**config.mk**
```make
export PLATFORM = ihp-sg13g2
export DESIGN_NAME = audio_frame_feeder
export DESIGN_NICKNAME = d
export VERILOG_FILES = /design/src/rtl/audio_pkg.sv /design/src/rtl/sample_fifo.sv /design/src/rtl/audio_frame_feeder.sv
export SDC_FILE = /design/constraint.sdc
export NUM_CORES = 1
export LEC_CHECK = 0
export ABC_AREA = 1
export CAP_MARGIN = 10
export CORE_ASPECT_RATIO = 1.25
export CORE_MARGIN = 22
export CORE_UTILIZATION = 53
export DETAILED_ROUTE_END_ITERATION = 16
export DONT_BUFFER_PORTS = 1
export GPL_TIMING_DRIVEN = 0
export PLACE_DENSITY_LB_ADDON = 0.3
export SYNTH_ARGS = -nofsm -noshare
export SYNTH_HDL_FRONTEND = slang
export SYNTH_HIERARCHICAL = 1
export SYNTH_SLANG_ARGS = --single-unit
export TNS_END_PERCENT = 10
```
**constraint.sdc**
```tcl
create_clock -name CLK -period 2.85 [get_ports CLK]
set_input_delay 0 -clock CLK [delete_from_list [all_inputs] [get_ports CLK]]
set_output_delay 0 -clock CLK [all_outputs]
set_load 0.01 [all_outputs]
```
**src/rtl/audio_pkg.sv**
```systemverilog
// rtl/audio_pkg.sv - shared widths, depths and state types for the audio frame feeder
package audio_pkg;

    // Default bits per channel sample.
    localparam int SAMPLE_W_DEF = 16;

    // A stereo pair is stored as one word: left in the upper half, right in the lower half.
    localparam int PAIR_W_DEF = 2 * SAMPLE_W_DEF;

    // Default stereo-pair FIFO depth (power of two).
    localparam int DEPTH_DEF = 8;

    // Post-reset disarm sequence of the LR edge detector: three blind cycles, then live.
    typedef enum logic [1:0] {
        ARM_W0   = 2'd0,
        ARM_W1   = 2'd1,
        ARM_W2   = 2'd2,
        ARM_LIVE = 2'd3
    } arm_state_t;

endpackage

```
**src/rtl/sample_fifo.sv**
```systemverilog
// rtl/sample_fifo.sv - stereo-pair FIFO with occupancy level and wrapping pointers
module sample_fifo
    import audio_pkg::*;
#(
    parameter int WIDTH = PAIR_W_DEF,
    parameter int DEPTH = DEPTH_DEF
)
(
    input  logic                     CLK,
    input  logic                     RST,
    input  logic                     push,
    input  logic [WIDTH-1:0]         wr_data,
    input  logic                     pop,
    output logic [WIDTH-1:0]         rd_data,
    output logic [$clog2(DEPTH):0]   level
);

    localparam int PTR_W = $clog2(DEPTH);
    localparam int LVL_W = PTR_W + 1;
    localparam logic [LVL_W-1:0] LVL_FULL = LVL_W'(DEPTH);

    logic [WIDTH-1:0] mem [DEPTH];
    logic [PTR_W-1:0] wr_ptr;
    logic [PTR_W-1:0] rd_ptr;
    logic             do_push;
    logic             do_pop;

    // Guard against overflow/underflow locally so the storage is safe on its own.
    assign do_push = push && (level != LVL_FULL);
    assign do_pop  = pop  && (level != '0);

    // Head of queue is always visible; the consumer samples it when it pops.
    assign rd_data = mem[rd_ptr];

    // Storage array is not reset; validity is tracked by level alone.
    always_ff @(posedge CLK) begin
        if (do_push) begin
            mem[wr_ptr] <= wr_data;
        end
    end

    // Pointers wrap naturally at the power-of-two depth; level tracks occupancy.
    always_ff @(posedge CLK or negedge RST) begin
        if (!RST) begin
            wr_ptr <= '0;
            rd_ptr <= '0;
            level  <= '0;
        end else begin
            if (do_push) begin
                wr_ptr <= wr_ptr + 1'b1;
            end
            if (do_pop) begin
                rd_ptr <= rd_ptr + 1'b1;
            end
            case ({do_push, do_pop})
                2'b10:   level <= level + 1'b1;
                2'b01:   level <= level - 1'b1;
                default: level <= level;
            endcase
        end
    end

endmodule

```
**src/rtl/audio_frame_feeder.sv**
```systemverilog
// rtl/audio_frame_feeder.sv - feeds buffered stereo pairs to the codec on each LR frame start
module audio_frame_feeder
    import audio_pkg::*;
#(
    parameter int DEPTH    = DEPTH_DEF,
    parameter int SAMPLE_W = SAMPLE_W_DEF
)
(
    input  logic                     CLK,
    input  logic                     RST,
    input  logic [SAMPLE_W-1:0]      in_left,
    input  logic [SAMPLE_W-1:0]      in_right,
    input  logic                     in_valid,
    output logic                     in_ready,
    input  logic                     daclrc,
    input  logic                     clr_underrun,
    output logic [SAMPLE_W-1:0]      data_left,
    output logic [SAMPLE_W-1:0]      data_right,
    output logic                     frame_strobe,
    output logic                     underrun,
    output logic [$clog2(DEPTH):0]   level
);

    localparam int PAIR_W = 2 * SAMPLE_W;
    localparam int LVL_W  = $clog2(DEPTH) + 1;
    localparam logic [LVL_W-1:0] LVL_FULL = LVL_W'(DEPTH);

    logic              daclrc_s1;
    logic              daclrc_s2;
    logic              daclrc_d;
    arm_state_t        arm_state;
    logic              frame_start;
    logic              fifo_push;
    logic              fifo_pop;
    logic [PAIR_W-1:0] fifo_rd;
    logic [LVL_W-1:0]  fifo_level;

    assign level     = fifo_level;
    // Ready depends only on the registered level, so a same-cycle pop never opens it early.
    assign in_ready  = RST && (fifo_level != LVL_FULL);
    assign fifo_push = in_valid && in_ready;
    assign fifo_pop  = frame_start && (fifo_level != '0);

    sample_fifo #(
        .WIDTH (PAIR_W),
        .DEPTH (DEPTH)
    ) u_fifo (
        .CLK     (CLK),
        .RST     (RST),
        .push    (fifo_push),
        .wr_data ({in_left, in_right}),
        .pop     (fifo_pop),
        .rd_data (fifo_rd),
        .level   (fifo_level)
    );

    // Two-flop synchronizer for the codec LR clock plus a delayed copy for edge detection.
    always_ff @(posedge CLK or negedge RST) begin
        if (!RST) begin
            daclrc_s1 <= 1'b0;
            daclrc_s2 <= 1'b0;
            daclrc_d  <= 1'b0;
        end else begin
            daclrc_s1 <= daclrc;
            daclrc_s2 <= daclrc_s1;
            daclrc_d  <= daclrc_s2;
        end
    end

    // Keep the edge detector blind for the first three cycles after reset release.
    always_ff @(posedge CLK or negedge RST) begin
        if (!RST) begin
            arm_state <= ARM_W0;
        end else begin
            case (arm_state)
                ARM_W0:  arm_state <= ARM_W1;
                ARM_W1:  arm_state <= ARM_W2;
                ARM_W2:  arm_state <= ARM_LIVE;
                default: arm_state <= ARM_LIVE;
            endcase
        end
    end

    // Registered falling-edge detect: a falling LR edge marks the start of a left channel.
    always_ff @(posedge CLK or negedge RST) begin
        if (!RST) begin
            frame_start <= 1'b0;
        end else begin
            frame_start <= (arm_state == ARM_LIVE) && daclrc_d && !daclrc_s2;
        end
    end

    // Load the head pair on frame start; outputs hold their value across an empty frame.
    always_ff @(posedge CLK or negedge RST) begin
        if (!RST) begin
            data_left    <= '0;
            data_right   <= '0;
            frame_strobe <= 1'b0;
        end else begin
            frame_strobe <= frame_start;
            if (fifo_pop) begin
                data_left  <= fifo_rd[PAIR_W-1:SAMPLE_W];
                data_right <= fifo_rd[SAMPLE_W-1:0];
            end
        end
    end

    // Sticky underrun: a new empty frame start wins over a simultaneous clear.
    always_ff @(posedge CLK or negedge RST) begin
        if (!RST) begin
            underrun <= 1'b0;
        end else if (frame_start && (fifo_level == '0)) begin
            underrun <= 1'b1;
        end else if (clr_underrun) begin
            underrun <= 1'b0;
        end
    end

endmodule

```
== Yosys cells after proc, flatten, opt, wreduce, memory -nomap -nowiden ==
Memory sizes are Yosys's and may differ from the RTL's. A register that Yosys moved wholly into a read port is not among the register bits.
Cells that the tools add are included.

* Memories kept: 1
* Word-level logic and storage cells: 41
* Memory bits (writable): 256
* Input port bits: 37
* Output and inout port bits: 39
* Register bits after elaboration: 18

{| class="wikitable"
|+ Memory list
! name !! words !! bits a word !! rd ports !! clocked after memory_dff !! wr ports !! line !! RTL
|-
| u_fifo.mem || 8 || 32 || 1 || 1 || 1 || sample_fifo.sv:22 || <nowiki>logic [WIDTH-1:0] mem [DEPTH];</nowiki>
|}

* Reductions and logical operators: 15
* Muxes and demuxes: 6
* Add/sub/neg operators: 4
* Equal/unequal tests: 5

{| class="wikitable"
|+ Operators with widths
! kind !! count
|-
| logical AND 1 bit || 8
|-
| one-hot mux 4 bit (2 select lines) || 1
|-
| adder 3 x 1 -> 3 bit (second input constant) || 2
|-
| adder 4 x 1 -> 4 bit (second input constant) || 1
|-
| == test 2 x 1 -> 1 bit (second input constant) || 2
|-
| == test 2 bit (second input constant) || 2
|-
| logical NOT 4 bit || 1
|-
| 2-to-1 mux 1 bit || 4
|-
| != test 4 bit (second input constant) || 1
|-
| one-hot mux 2 bit (2 select lines) || 1
|-
| nonzero test 2 bit || 2
|-
| nonzero test 4 bit || 1
|-
| subtractor 4 x 1 -> 4 bit (second input constant) || 1
|-
| logical NOT 1 bit || 2
|-
| logical NOT 2 bit || 1
|}

== Depth between registers and ports, before layout ==
Gate-level depths: netlist of run 1.

* Word-level depth: 6
* Mapped depth: 13
* Gate-level depth less buffers: 12

== Modules after synthesis ==
The synthesis of run 1 kept the hierarchy.

{| class="wikitable"
|+ By module, submodules not included
! module !! instances !! sequential area each (sq um) !! area each (sq um) !! cells an instance
|-
| sample_fifo || 1 || 13031.0 || 22934.6 || 1319
|-
| audio_frame_feeder || 1 || 1959.6 || 2984.7 || 163
|}

== Worst setup path before layout of run 1 ==
No wires, ideal clock.

* Path kind: flip-flop to flip-flop
* From: reg u_fifo.level[2]
* To: mem u_fifo/mem[5][8] (netlist bit)
* Cell stages (with the launch flop): 12
* Arrival time: 1.172 ns
* Clock period less this slack: 1.292 ns
* Slack: 1.558 ns
* Buffers on the path: 2
* Data required time: 2.730 ns
* Setup time: 0.120 ns
* Cell sequence: dfrbpq_1 nand3b_1 nand2_1 nor2b_1 nand2_2 inv_4 nand2_2 nor3_1 buf_8 buf_8 nor2_1 a21oi_2

* Word-level cells in the longest chain between the ends: 6

{| class="wikitable"
|+ RTL lines
! element !! line !! RTL
|-
| start: declaration || sample_fifo.sv:15 || <nowiki>output logic [$clog2(DEPTH):0] level</nowiki>
|-
| start signal: assignment || sample_fifo.sv:56 || <nowiki>2'b10: level <= level + 1'b1;</nowiki>
|-
| start signal: assignment || sample_fifo.sv:57 || <nowiki>2'b01: level <= level - 1'b1;</nowiki>
|-
| start signal: assignment || sample_fifo.sv:58 || <nowiki>default: level <= level;</nowiki>
|-
| != test 4 bit || audio_frame_feeder.sv:40 || <nowiki>assign in_ready = RST && (fifo_level != LVL_FULL);</nowiki>
|-
| logical AND 1 bit || audio_frame_feeder.sv:40 ||
|-
| logical AND 1 bit || audio_frame_feeder.sv:41 || <nowiki>assign fifo_push = in_valid && in_ready;</nowiki>
|-
| net fifo_push || audio_frame_feeder.sv:33 || <nowiki>logic fifo_push;</nowiki>
|-
| logical AND 1 bit || sample_fifo.sv:29 || <nowiki>assign do_push = push && (level != LVL_FULL);</nowiki>
|-
| 2-to-1 mux 1 bit || sample_fifo.sv:37 || <nowiki>if (do_push) begin</nowiki>
|-
| 2-to-1 mux 1 bit (not written as such) || sample_fifo.sv:38 || <nowiki>mem[wr_ptr] <= wr_data;</nowiki>
|-
| end: declaration || sample_fifo.sv:22 ||
|}

The timed path passes the listed nets, and every way through them passes these cells.

== Final worst setup path of run 1 ==
* From: reg u_fifo.level[2]
* To: mem u_fifo/mem[1][24] (netlist bit)

Same word-level chain as after synthesis.

==> run_results.csv, run 1 <==
group,metric,value,unit
worst_setup_path,crit_arrival,2.59,ns
logic_synthesis,synth.area.top_cells,"dfrbpq_1 (58%), o21ai_1 (7.6%), nand2_1 (7.3%)",
logic_synthesis,ys_ff_latch,306,
logic_synthesis,ys_warn_count,4,
sta,hold_viol,0,
global_routing,grt_pass1_wl,103000,µm
placed_design,portBuffers,0,
floorplan,fp.dieW,242,µm
placed_design,place_congestion,0.485,
route,first_pass_iters,5,
route,first_iter_violations,1176,
floorplan,dieArea,70400,µm²
sta,worst_slack,0.434,ns
sta,fin_setup_tns,0,ns
clocking,postCtsHoldBufs,37,
route,drc,0,
logic_synthesis,yosys.area.top_type,"dfrbpq_1",
clocking,clk_path_buf_depth,3,
global_routing,antenna_found_initial,0,
layout,area_delta_synth_final,20.6,%
logic_synthesis,yosys.cell_types.count,30,
global_routing,grt_max_degree,51,
power,finalPower,17600,µW
global_routing,grtUsageTotal,13.5,%
route,drt.antenna.violating_nets,0,
clocking,clock_sinks,306,
worst_setup_path,start_kind,"flop",
layout,final_layout_size_suffix_gt1_share,7.33,%
worst_setup_path,crit_type,"flop to flop",
clocking,post-cts-setup-buffers,0,
power,peakVddDrop,12000,µV
floorplan,die_h,291,µm
floorplan,core-area,48500,µm²
clocking,path_clk_slew,0.03,ns
worst_setup_path,end_kind,"flop",
route,detail_route.wirelength,73600,µm
floorplan,taps,0,
power,p_per_area,563,nW/µm²
route,wl_per_cell,38.0,µm
power,power.leakage,1.29,µW
sta,slew_violations,0,
floorplan,initial_core_util,53.5,%
sta,worst_slew_pin_slew,0.495,ns
logic_synthesis,post-synth-top-count-cell,"dfrbpq_1",
placed_design,place_ws,0.490,ns
clocking,cts_resized,0,
logic_synthesis,syn_inst,1482,
clocking,clockRootBuffer,"buf_8",
global_routing,overflow,0,
sta,max_slew_margin,80.3,%
logic_synthesis,synthesis.area,25900,µm²
clocking,worstSkewPairLatency,0.31,ns
sta,timing.fmax,414,MHz
route,avgViaCountPerCell,6.57,
logic_synthesis,ys_top_cells_by_count,"dfrbpq_1 (306), nand2_1 (261), o21ai_1 (217)",
layout,antenna_cells,0,
clocking,cts_tree,"built",
clocking,numCtsBuffers,48,
logic_synthesis,synth-main-ff-cell,"dfrbpq_1",
sta,rsz0062_at_grt,"false",
route,wl_metal4,9900,µm
sta,post-route-period-util,84.8,%
sta,drv_fanout,0,
logic_synthesis,ys_seq_area_share,57.8,%
sta,fin_skew,0.00733,ns
worst_setup_path,critPathRequiredTime,3.02,ns
logic_synthesis,syn_area_per_cell,17.5,µm²
placed_design,dp_hpwl,56600,µm
layout,nets,1974,
floorplan,num_rows,65,
route,drt-metal2-wl,33000,µm
sta,finalSetupViolCount,0,
floorplan,ios,76,
worst_setup_path,crit_fanout,8,
flow_run,maxCapViolations,0,
global_routing,grt_pass1_vias,12200,
sta,min_period,2.42,ns
clocking,htreeDepth,3,
worst_hold_path,min_path_type,"input pin to flop",
logic_synthesis,synth_top_area_share,57.8,%
route,vias,12700,
run_status,status,"complete, no violations",
route,wl_metal3,30600,µm
registers in the layout, summed over array words and instances (netlist names):
register       cells
frame_start        1
frame_strobe       1
data_right        16
underrun           1
daclrc_d           1
arm_state          2
data_left         16
daclrc_s1          1
u_fifo/level       4
u_fifo/mem       256
u_fifo/wr_ptr      3
daclrc_s2          1
u_fifo/rd_ptr      3
area by class of cell:
class / instances / area [µm²]
plain buffers: 111 / 1950
clock buffers: 50 / 2070
fillers: 2359 / 17200
inverters: 131 / 724
multi-input cells: 933 / 8250
flip-flops and latches: 306 / 15000
tie cells: 256 / 1860
repair buffers: 150 / 1420
through the flow:
stage	hold slack [ns]	area [µm²]	instances	utilization, %
final	0.0938	31300	1937	64.5
after global routing	0.0557	31300	1937	64.5
after CTS	0.0741	31200	1929	64.4
after detailed placement	0.0329	28500	1842	58.9
after global placement	0.0330	27800	1737	57.3
after floorplan	0.0322	27800	1737	-
where the power goes:
group / internal [µW] / switching (µW) / total (µW)
clock network: 2310 / 1280 / 3590
logic: 1560 / 3130 / 4690
registers: 8630 / 682 / 9310
placed cells by master (no fill, tap or decap), types with 2 or more instances in the layout:
cell | Yosys | routed
a21o_1 | 7 | 7
a21oi_1 | 157 | 157
a21oi_2 | 8 | 8
a221oi_1 | 48 | 48
a22oi_1 | 33 | 33
and2_1 | 2 | 2
buf_1 | 43 | 156
buf_16 | 6 | 47
buf_2 | 7 | 7
buf_8 | 55 | 64
dfrbpq_1 | 306 | 306
dlygate4sd3_1 | 0 | 37
inv_1 | 129 | 129
inv_4 | 2 | 2
nand2_1 | 261 | 261
nand2_2 | 9 | 9
nand2b_1 | 2 | 2
nand3_1 | 35 | 35
nand4_1 | 2 | 2
nor2_1 | 123 | 123
nor2_2 | 4 | 4
nor2b_1 | 3 | 3
nor3_1 | 8 | 8
o21ai_1 | 217 | 217
tiehi | 1 | 256
xnor2_1 | 9 | 9
metal layers:
metal   up-vias  part of all wire, %  GRT usage, %
Metal5        -                 0.13             0
Metal4       17                   13          3.14
Metal3      786                   42          20.0
Metal2     6017                   45          32.8
Metal1     5909                    -             -
worst max-delay path: stages, from the launching register on:
cell      delay [ns]
dfrbpq_1        0.28
nand3b_1        0.12
nand2_1         0.07
nor2b_1         0.10
nand2_2         0.16
inv_4           0.06
nand2_2         0.09
nor3_1          0.15
buf_8           0.14
buf_1           0.40
buf_8           0.20
buf_1           0.26
nand2_1         0.18
o21ai_1         0.06
cells by family after synthesis:
group,count (synthesis),share of synthesized area [%]
compound gates,470,18.0
buf+inv,242,10.3
simple gates,453,13.3
xor+xnor,10,0.560
other cells,1,0.0280
flops,306,57.8
worst paths after layout:
kind	start	end	slack, ns	cells past startpoint
min	daclrc	daclrc_s1	0.09	1
max	u_fifo/level[2]	u_fifo/mem[1][24]	0.43	13
min reg2reg	daclrc_s1	daclrc_s2	0.19	0
min in group asynchronous	RST	data_right[14]	0.44	2
max reg2reg	u_fifo/level[2]	u_fifo/mem[1][24]	0.43	13
max in group asynchronous	RST	daclrc_s2	1.85	4
Note: power is estimated with default switching activity, not from simulation.
==> inputs of run 2 (changes only) <==
ABC_AREA = 0   (was 1)
clock period = 2.4 ns   (was 2.85 ns; I/O delays follow)
==> run 2 against run 1 <==
Net effect:
- via count fell by 41%
- non-clock buffer count is 76 lower
- sequential power rose by 20%
- first-iteration DRC count is 75% lower
- design area shrank 2.6%
- cell count decreased by 35%
- flip-flop and latch count did not move
- fmax is 8.3% higher
==> run_results.csv, run 2 <==
group,metric,value,unit
power,peakVddDrop,10300,µV
sta,worst_slack,0.169,ns
layout,antenna_cells,0,
sta,finalSetupViolCount,0,
route,vias,7498,
global_routing,overflow,0,
floorplan,ios,76,
worst_setup_path,crit_start,"u_fifo/level[1]",
worst_setup_path,crit_fanout,8,
sta,worst_slew_pin_slew,0.556,ns
sta,post-route-period-util,93.0,%
worst_hold_path,min_path_type,"input pin to flop",
placed_design,dp_hpwl,31900,µm
sta,drv_fanout,0,
global_routing,grt_pass1_vias,8397,
floorplan,dieArea,69600,µm²
logic_synthesis,synth_comb_area_leader,"multiplexers",
layout,final_layout_size_suffix_gt1_share,10.5,%
logic_synthesis,ys_warn_count,4,
floorplan,initial_core_util,53.9,%
run_status,status,"complete, no violations",
placed_design,place_ws,0.132,ns
route,avgViaCountPerCell,5.97,
clocking,clock_sinks,306,
sta,fin_skew,0.00716,ns
sta,timing.fmax,448,MHz
sta,fin_setup_tns,0,ns
worst_setup_path,crit_arrival,2.41,ns
layout,reg_top3,"u_fifo/mem: 256 flops, data_left: 16 flops, data_right: 16 flops",
global_routing,grt_pass1_wl,66200,µm
route,detail_route.wirelength,45200,µm
route,wl_per_cell,36.0,µm
layout,regMostFlops,"u_fifo/mem",
layout,area_delta_synth_final,19.2,%
route,first_pass_iters,4,
sta,slew_violations,0,
logic_synthesis,ys_ff_latch,306,
worst_setup_path,start_kind,"flop",
worst_hold_path,min_to,"u_fifo/level[0]",
clocking,clk_path_buf_depth,3,
power,p_per_area,676,nW/µm²
global_routing,grtUsageTotal,8.42,%
logic_synthesis,ys_seq_area_share,58.7,%
floorplan,core-area,47400,µm²
placed_design,place_congestion,0.505,
logic_synthesis,synth_compound_area_share,0.625,%
sta,hold_viol,0,
flow_run,maxCapViolations,0,
clocking,htreeDepth,3,
logic_synthesis,synth-main-ff-cell,"dfrbpq_1",
logic_synthesis,ys_top_cells_by_count,"dfrbpq_1 (306), mux2_1 (297), mux4_1 (64)",
route,first_iter_violations,298,
clocking,clockRootBuffer,"buf_8",
layout,largest_reg_flops,256,
global_routing,grt_max_degree,51,
sta,max_slew_margin,77.8,%
placed_design,portBuffers,0,
floorplan,num_rows,64,
logic_synthesis,yosys.area.top_type,"dfrbpq_1",
logic_synthesis,syn_area_per_cell,29.7,µm²
logic_synthesis,synth_top_area_share,58.7,%
worst_setup_path,critPathRequiredTime,2.58,ns
clocking,cts_tree,"built",
logic_synthesis,synth_xor_area_share,0.284,%
worst_setup_path,r2r_slack,0.17,ns
worst_setup_path,r2r_start,"u_fifo/level[1]",
route,drc,0,
floorplan,fp.dieW,240,µm
layout,nets,1292,
worst_setup_path,reg2regPathDepth,12,
floorplan,die_h,289,µm
logic_synthesis,syn_inst,859,
worst_hold_path,min_from,"in_valid",
sta,min_period,2.23,ns
clocking,numCtsBuffers,48,
logic_synthesis,yosys.area_share.simple,1.75,%
worst_setup_path,end_kind,"flop",
clocking,path_clk_slew,0.03,ns
logic_synthesis,synthesis.area,25500,µm²
power,power.leakage,1.32,µW
logic_synthesis,post-synth-top-count-cell,"dfrbpq_1",
worst_hold_path,hold_depth,6,
layout,fillers,2060,
layout,final_common_cell,"dfrbpq_1",
sta,rsz0062_at_grt,"false",
worst_setup_path,crit_type,"flop to flop",
global_routing,antenna_found_initial,0,
layout,final_cell_mix,"dfrbpq_1 (306), mux2_1 (297), tiehi (256)",
floorplan,taps,0,
logic_synthesis,synth.area.top_cells,"dfrbpq_1 (59%), mux2_1 (21%), mux4_1 (9.5%)",
logic_synthesis,yosys.cell_types.count,35,
clocking,worstSkewPairLatency,0.31,ns
worst_setup_path,timing.rr.end,"u_fifo/mem[7][1]",
route,drt.antenna.violating_nets,0,
logic_synthesis,synth_mux_area_share,32.4,%
-- run 2: cell type report --
| type | count | area, µm² | area share, % |
|---|---|---|---|
| clock buffer | 50 | 2070 | 6.81 |
| sequential | 306 | 15000 | 49.2 |
| multi-input combinational | 451 | 8960 | 29.4 |
| inverter | 7 | 38.1 | 0.125 |
| timing repair buffer | 91 | 980 | 3.22 |
| buffer | 94 | 1540 | 5.06 |
| tie | 256 | 1860 | 6.10 |
-- run 2: power breakdown --
group          switching [µW]  internal (µW)
Combinational            1820           3400
Sequential                928          10200
Clock                    1450           2750
Total                    4200          16400
-- run 2: timing repair --
item / 4_1_cts / 5_1_grt
setup buffers: 0 / 0
hold endpoints to repair: 305 / 0
hold buffers: 35 / 0
endpoints found under the setup margin: 0 / 6
resized for setup: 0 / 1
-- run 2: how the worst max path moves through the flow --
| stage | endpoint |
|---|---|
| 2_1_floorplan | u_fifo/mem[3][10] |
| 3_3_place_gp | u_fifo/mem[1][8] |
| 3_5_place_dp | u_fifo/mem[3][26] |
| 4_1_cts | u_fifo/mem[3][27] |
| 5_1_grt | u_fifo/mem[7][1] |
| 6_report | u_fifo/mem[7][1] |
-- run 2: logic make-up after synthesis --
kind of cell,after synthesis
AO/OA/AOI/OAI,16
AND/OR/NAND/NOR,46
XOR/XNOR,5
multiplexers,384
buffers and inverters,101
other,1
flip-flops,306
-- run 2: per-stage QoR --
| step | std cells | instance area (µm²) | hold slack, ns | power [µW] | utilization (%) |
|---|---|---|---|---|---|
| floorplan | 1114 | 27400 | 0.0322 | 15000 | - |
| global placement | 1114 | 27400 | 0.0327 | 16100 | 57.8 |
| detailed placement | 1162 | 27700 | 0.0328 | 16400 | 58.6 |
| CTS | 1247 | 30400 | 0.0467 | 20700 | 64.1 |
| global route | 1255 | 30400 | 0.0470 | 21300 | 64.3 |
| finish | 1255 | 30400 | 0.0796 | 20600 | 64.3 |
-- run 2: worst max-delay path, stage by stage (launching register included) --
cell and delay, ns:
dfrbpq_1 0.30, nor3_1 0.09, a21oi_1 0.17, and2_1 0.16, buf_8 0.09, buf_1 0.14
nand2_1 0.09, a21oi_2 0.16, and3_1 0.18, buf_8 0.10, buf_16 0.08, buf_1 0.29
mux2_1 0.24
-- run 2: per-layer routing --
layer   global-route usage (%)  vias to the layer above  routed length (µm)
Metal5                       0                        -                   0
Metal4                       0                        0                 141
Metal3                    13.6                       42               20000
Metal2                    20.9                     3478               25000
Metal1                       -                     3978                   -
==> inputs of run 3 (changes only) <==
CTS_BUF_LIST = sg13g2_buf_4   (was default)
==> run 3 against run 2 <==
Net effect:
- wire length down 1.3%
- fmax rose by 0.13%
- largest power group unchanged
- critical path depth is the same
- setup slack gained 0.0029 ns
- sequential share of layout area up 1.6 points
- count of clock-buffer cells in the layout is 15 higher
- combinational power shrank 0.8%
- largest cell class unchanged
- critical path type unchanged
- hold slack improved by 0.0052 ns
- design area down 3.1%
- critical endpoint is now u_fifo/mem[7][26]
- sequential power is essentially flat
- clock skew increased by 0.014 ns
==> run_results.csv, run 3 (same netlist as run 2, synthesis figures left out) <==
group,metric,value,unit
sta,min_period,2.23,ns
route,wl_metal3,20000,µm
route,first_pass_iters,4,
worst_setup_path,timing.rr.end,"u_fifo/mem[7][26]",
sta,fin_skew,0.0210,ns
sta,worst_slew_pin_slew,0.524,ns
clocking,clock_sinks,306,
sta,rsz0062_at_grt,"false",
global_routing,antenna_found_initial,0,
worst_hold_path,min_path_type,"input pin to output pin",
worst_hold_path,min_from,"RST",
layout,final_core_util,62.3,%
floorplan,taps,0,
clocking,worstSkewPairLatency,0.41,ns
floorplan,die_h,289,µm
layout,area_delta_synth_final,15.5,%
floorplan,initial_core_util,53.9,%
clocking,cts_tree,"built",
worst_hold_path,min_to,"in_ready",
clocking,post-cts-setup-buffers,0,
clocking,path_clk_slew,0.05,ns
route,avgViaCountPerCell,5.84,
route,wl_per_cell,34.4,µm
clocking,clk_path_buf_depth,3,
run_status,status,"complete, no violations",
sta,finalSetupViolCount,0,
placed_design,placed_cell_area,27700,µm²
layout,reg_top3,"u_fifo/mem: 256 flops, data_left: 16 flops, data_right: 16 flops",
layout,seqCellArea,15000,µm²
layout,regMostFlops,"u_fifo/mem",
sta,drv_fanout,0,
power,p_per_area,628,nW/µm²
route,vias,7573,
layout,fillers,2163,
worst_setup_path,start_kind,"flop",
route,wl_metal4,194,µm
power,peakVddDrop,16200,µV
route,drt-metal2-wl,24400,µm
floorplan,num_rows,64,
placed_design,place_inst,1162,
power,power.leakage,1.33,µW
worst_setup_path,r2r_start,"u_fifo/level[1]",
clocking,htreeDepth,3,
global_routing,grt_pass1_wl,65400,µm
floorplan,ios,76,
route,drc,0,
route,detail_route.wirelength,44600,µm
sta,max_slew_margin,79.1,%
layout,largest_reg_flops,256,
sta,fin_setup_tns,0,ns
placed_design,dp_hpwl,31900,µm
layout,final_layout_size_suffix_gt1_share,11.9,%
floorplan,dieArea,69600,µm²
placed_design,portBuffers,0,
global_routing,grtUsageTotal,8.31,%
clocking,numCtsBuffers,61,
placed_design,place_congestion,0.505,
flow_run,maxCapViolations,0,
layout,layout.cells.non_filler,1297,
layout,multi_input_area,8960,µm²
clocking,clockRootBuffer,"buf_4",
route,first_iter_violations,283,
worst_setup_path,crit_fanout,8,
worst_hold_path,hold_depth,2,
worst_setup_path,r2r_slack,0.17,ns
global_routing,overflow,0,
worst_setup_path,critPathRequiredTime,2.67,ns
layout,final_common_cell,"dfrbpq_1",
route,drt.antenna.violating_nets,0,
global_routing,grt_pass1_vias,8421,
worst_setup_path,crit_type,"flop to flop",
worst_setup_path,crit_arrival,2.50,ns
global_routing,grt_max_degree,51,
layout,nets,1307,
sta,slew_violations,0,
layout,antenna_cells,0,
floorplan,fp.dieW,240,µm
sta,post-route-period-util,92.8,%
worst_setup_path,reg2regPathDepth,12,
layout,final_cell_mix,"dfrbpq_1 (306), mux2_1 (297), tiehi (256)",
worst_setup_path,end_kind,"flop",
sta,hold_viol,0,
sta,timing.fmax,449,MHz
layout,finish.instance_area,29500,µm²
floorplan,core-area,47400,µm²
## run 3: per-layer routing
metal,global-route usage [%],vias to the layer above,part of all wire [%]
Metal1,-,4035,-
Metal2,20.5,3511,55
Metal3,13.5,27,45
Metal4,0,0,0.44
Metal5,0,-,0
## run 3: worst max path at each step
stage	start	to	slack (ns)	cells after the start
finish	u_fifo/level[1]	u_fifo/mem[7][26]	0.17	12
CTS	u_fifo/level[1]	u_fifo/mem[7][1]	0.09	12
detailed placement	u_fifo/level[1]	u_fifo/mem[3][26]	0.13	12
floorplan	u_fifo/level[0]	u_fifo/mem[3][10]	0.93	10
global route	u_fifo/level[1]	u_fifo/mem[7][26]	0.02	12
global placement	u_fifo/level[1]	u_fifo/mem[1][8]	0.67	9
## run 3: layout make-up
cell class              instances  share of cell area, %
flip-flops and latches        306                   50.8
clock buffers                  65                   3.20
plain buffers                  94                   5.22
tie cells                     256                   6.30
repair buffers                 93                   3.44
clock inverters                25                  0.510
multi-input cells             451                   30.4
inverters                       7                  0.129
## run 3: what timing repair did
item	CTS	global route
setup endpoints to repair	0	9
hold buffers	37	0
resized for setup	0	2
endpoints found under the hold margin	309	0
## run 3: per-stage QoR
step           setup WS [ns]  power (µW)  hold WS (ns)
2_1_floorplan          0.926       15000        0.0322
3_3_place_gp           0.669       16100        0.0327
3_5_place_dp           0.132       16400        0.0328
4_1_cts               0.0853       18600        0.0754
5_1_grt               0.0198       19300        0.0786
6_report               0.172       18500        0.0849
## run 3: worst max-delay path, stage by stage, from the launching register on
cell,delay [ns]
dfrbpq_1,0.31
nor3_1,0.09
a21oi_1,0.17
and2_1,0.16
buf_8,0.09
buf_1,0.14
nand2_1,0.09
a21oi_2,0.16
and3_1,0.19
buf_8,0.10
buf_16,0.08
buf_1,0.29
mux2_1,0.23
## run 3: power by group
group	internal, µW	total (µW)	switching (µW)
Sequential	10200	11100	919
Clock	1030	2220	1190
Combinational	3400	5180	1790
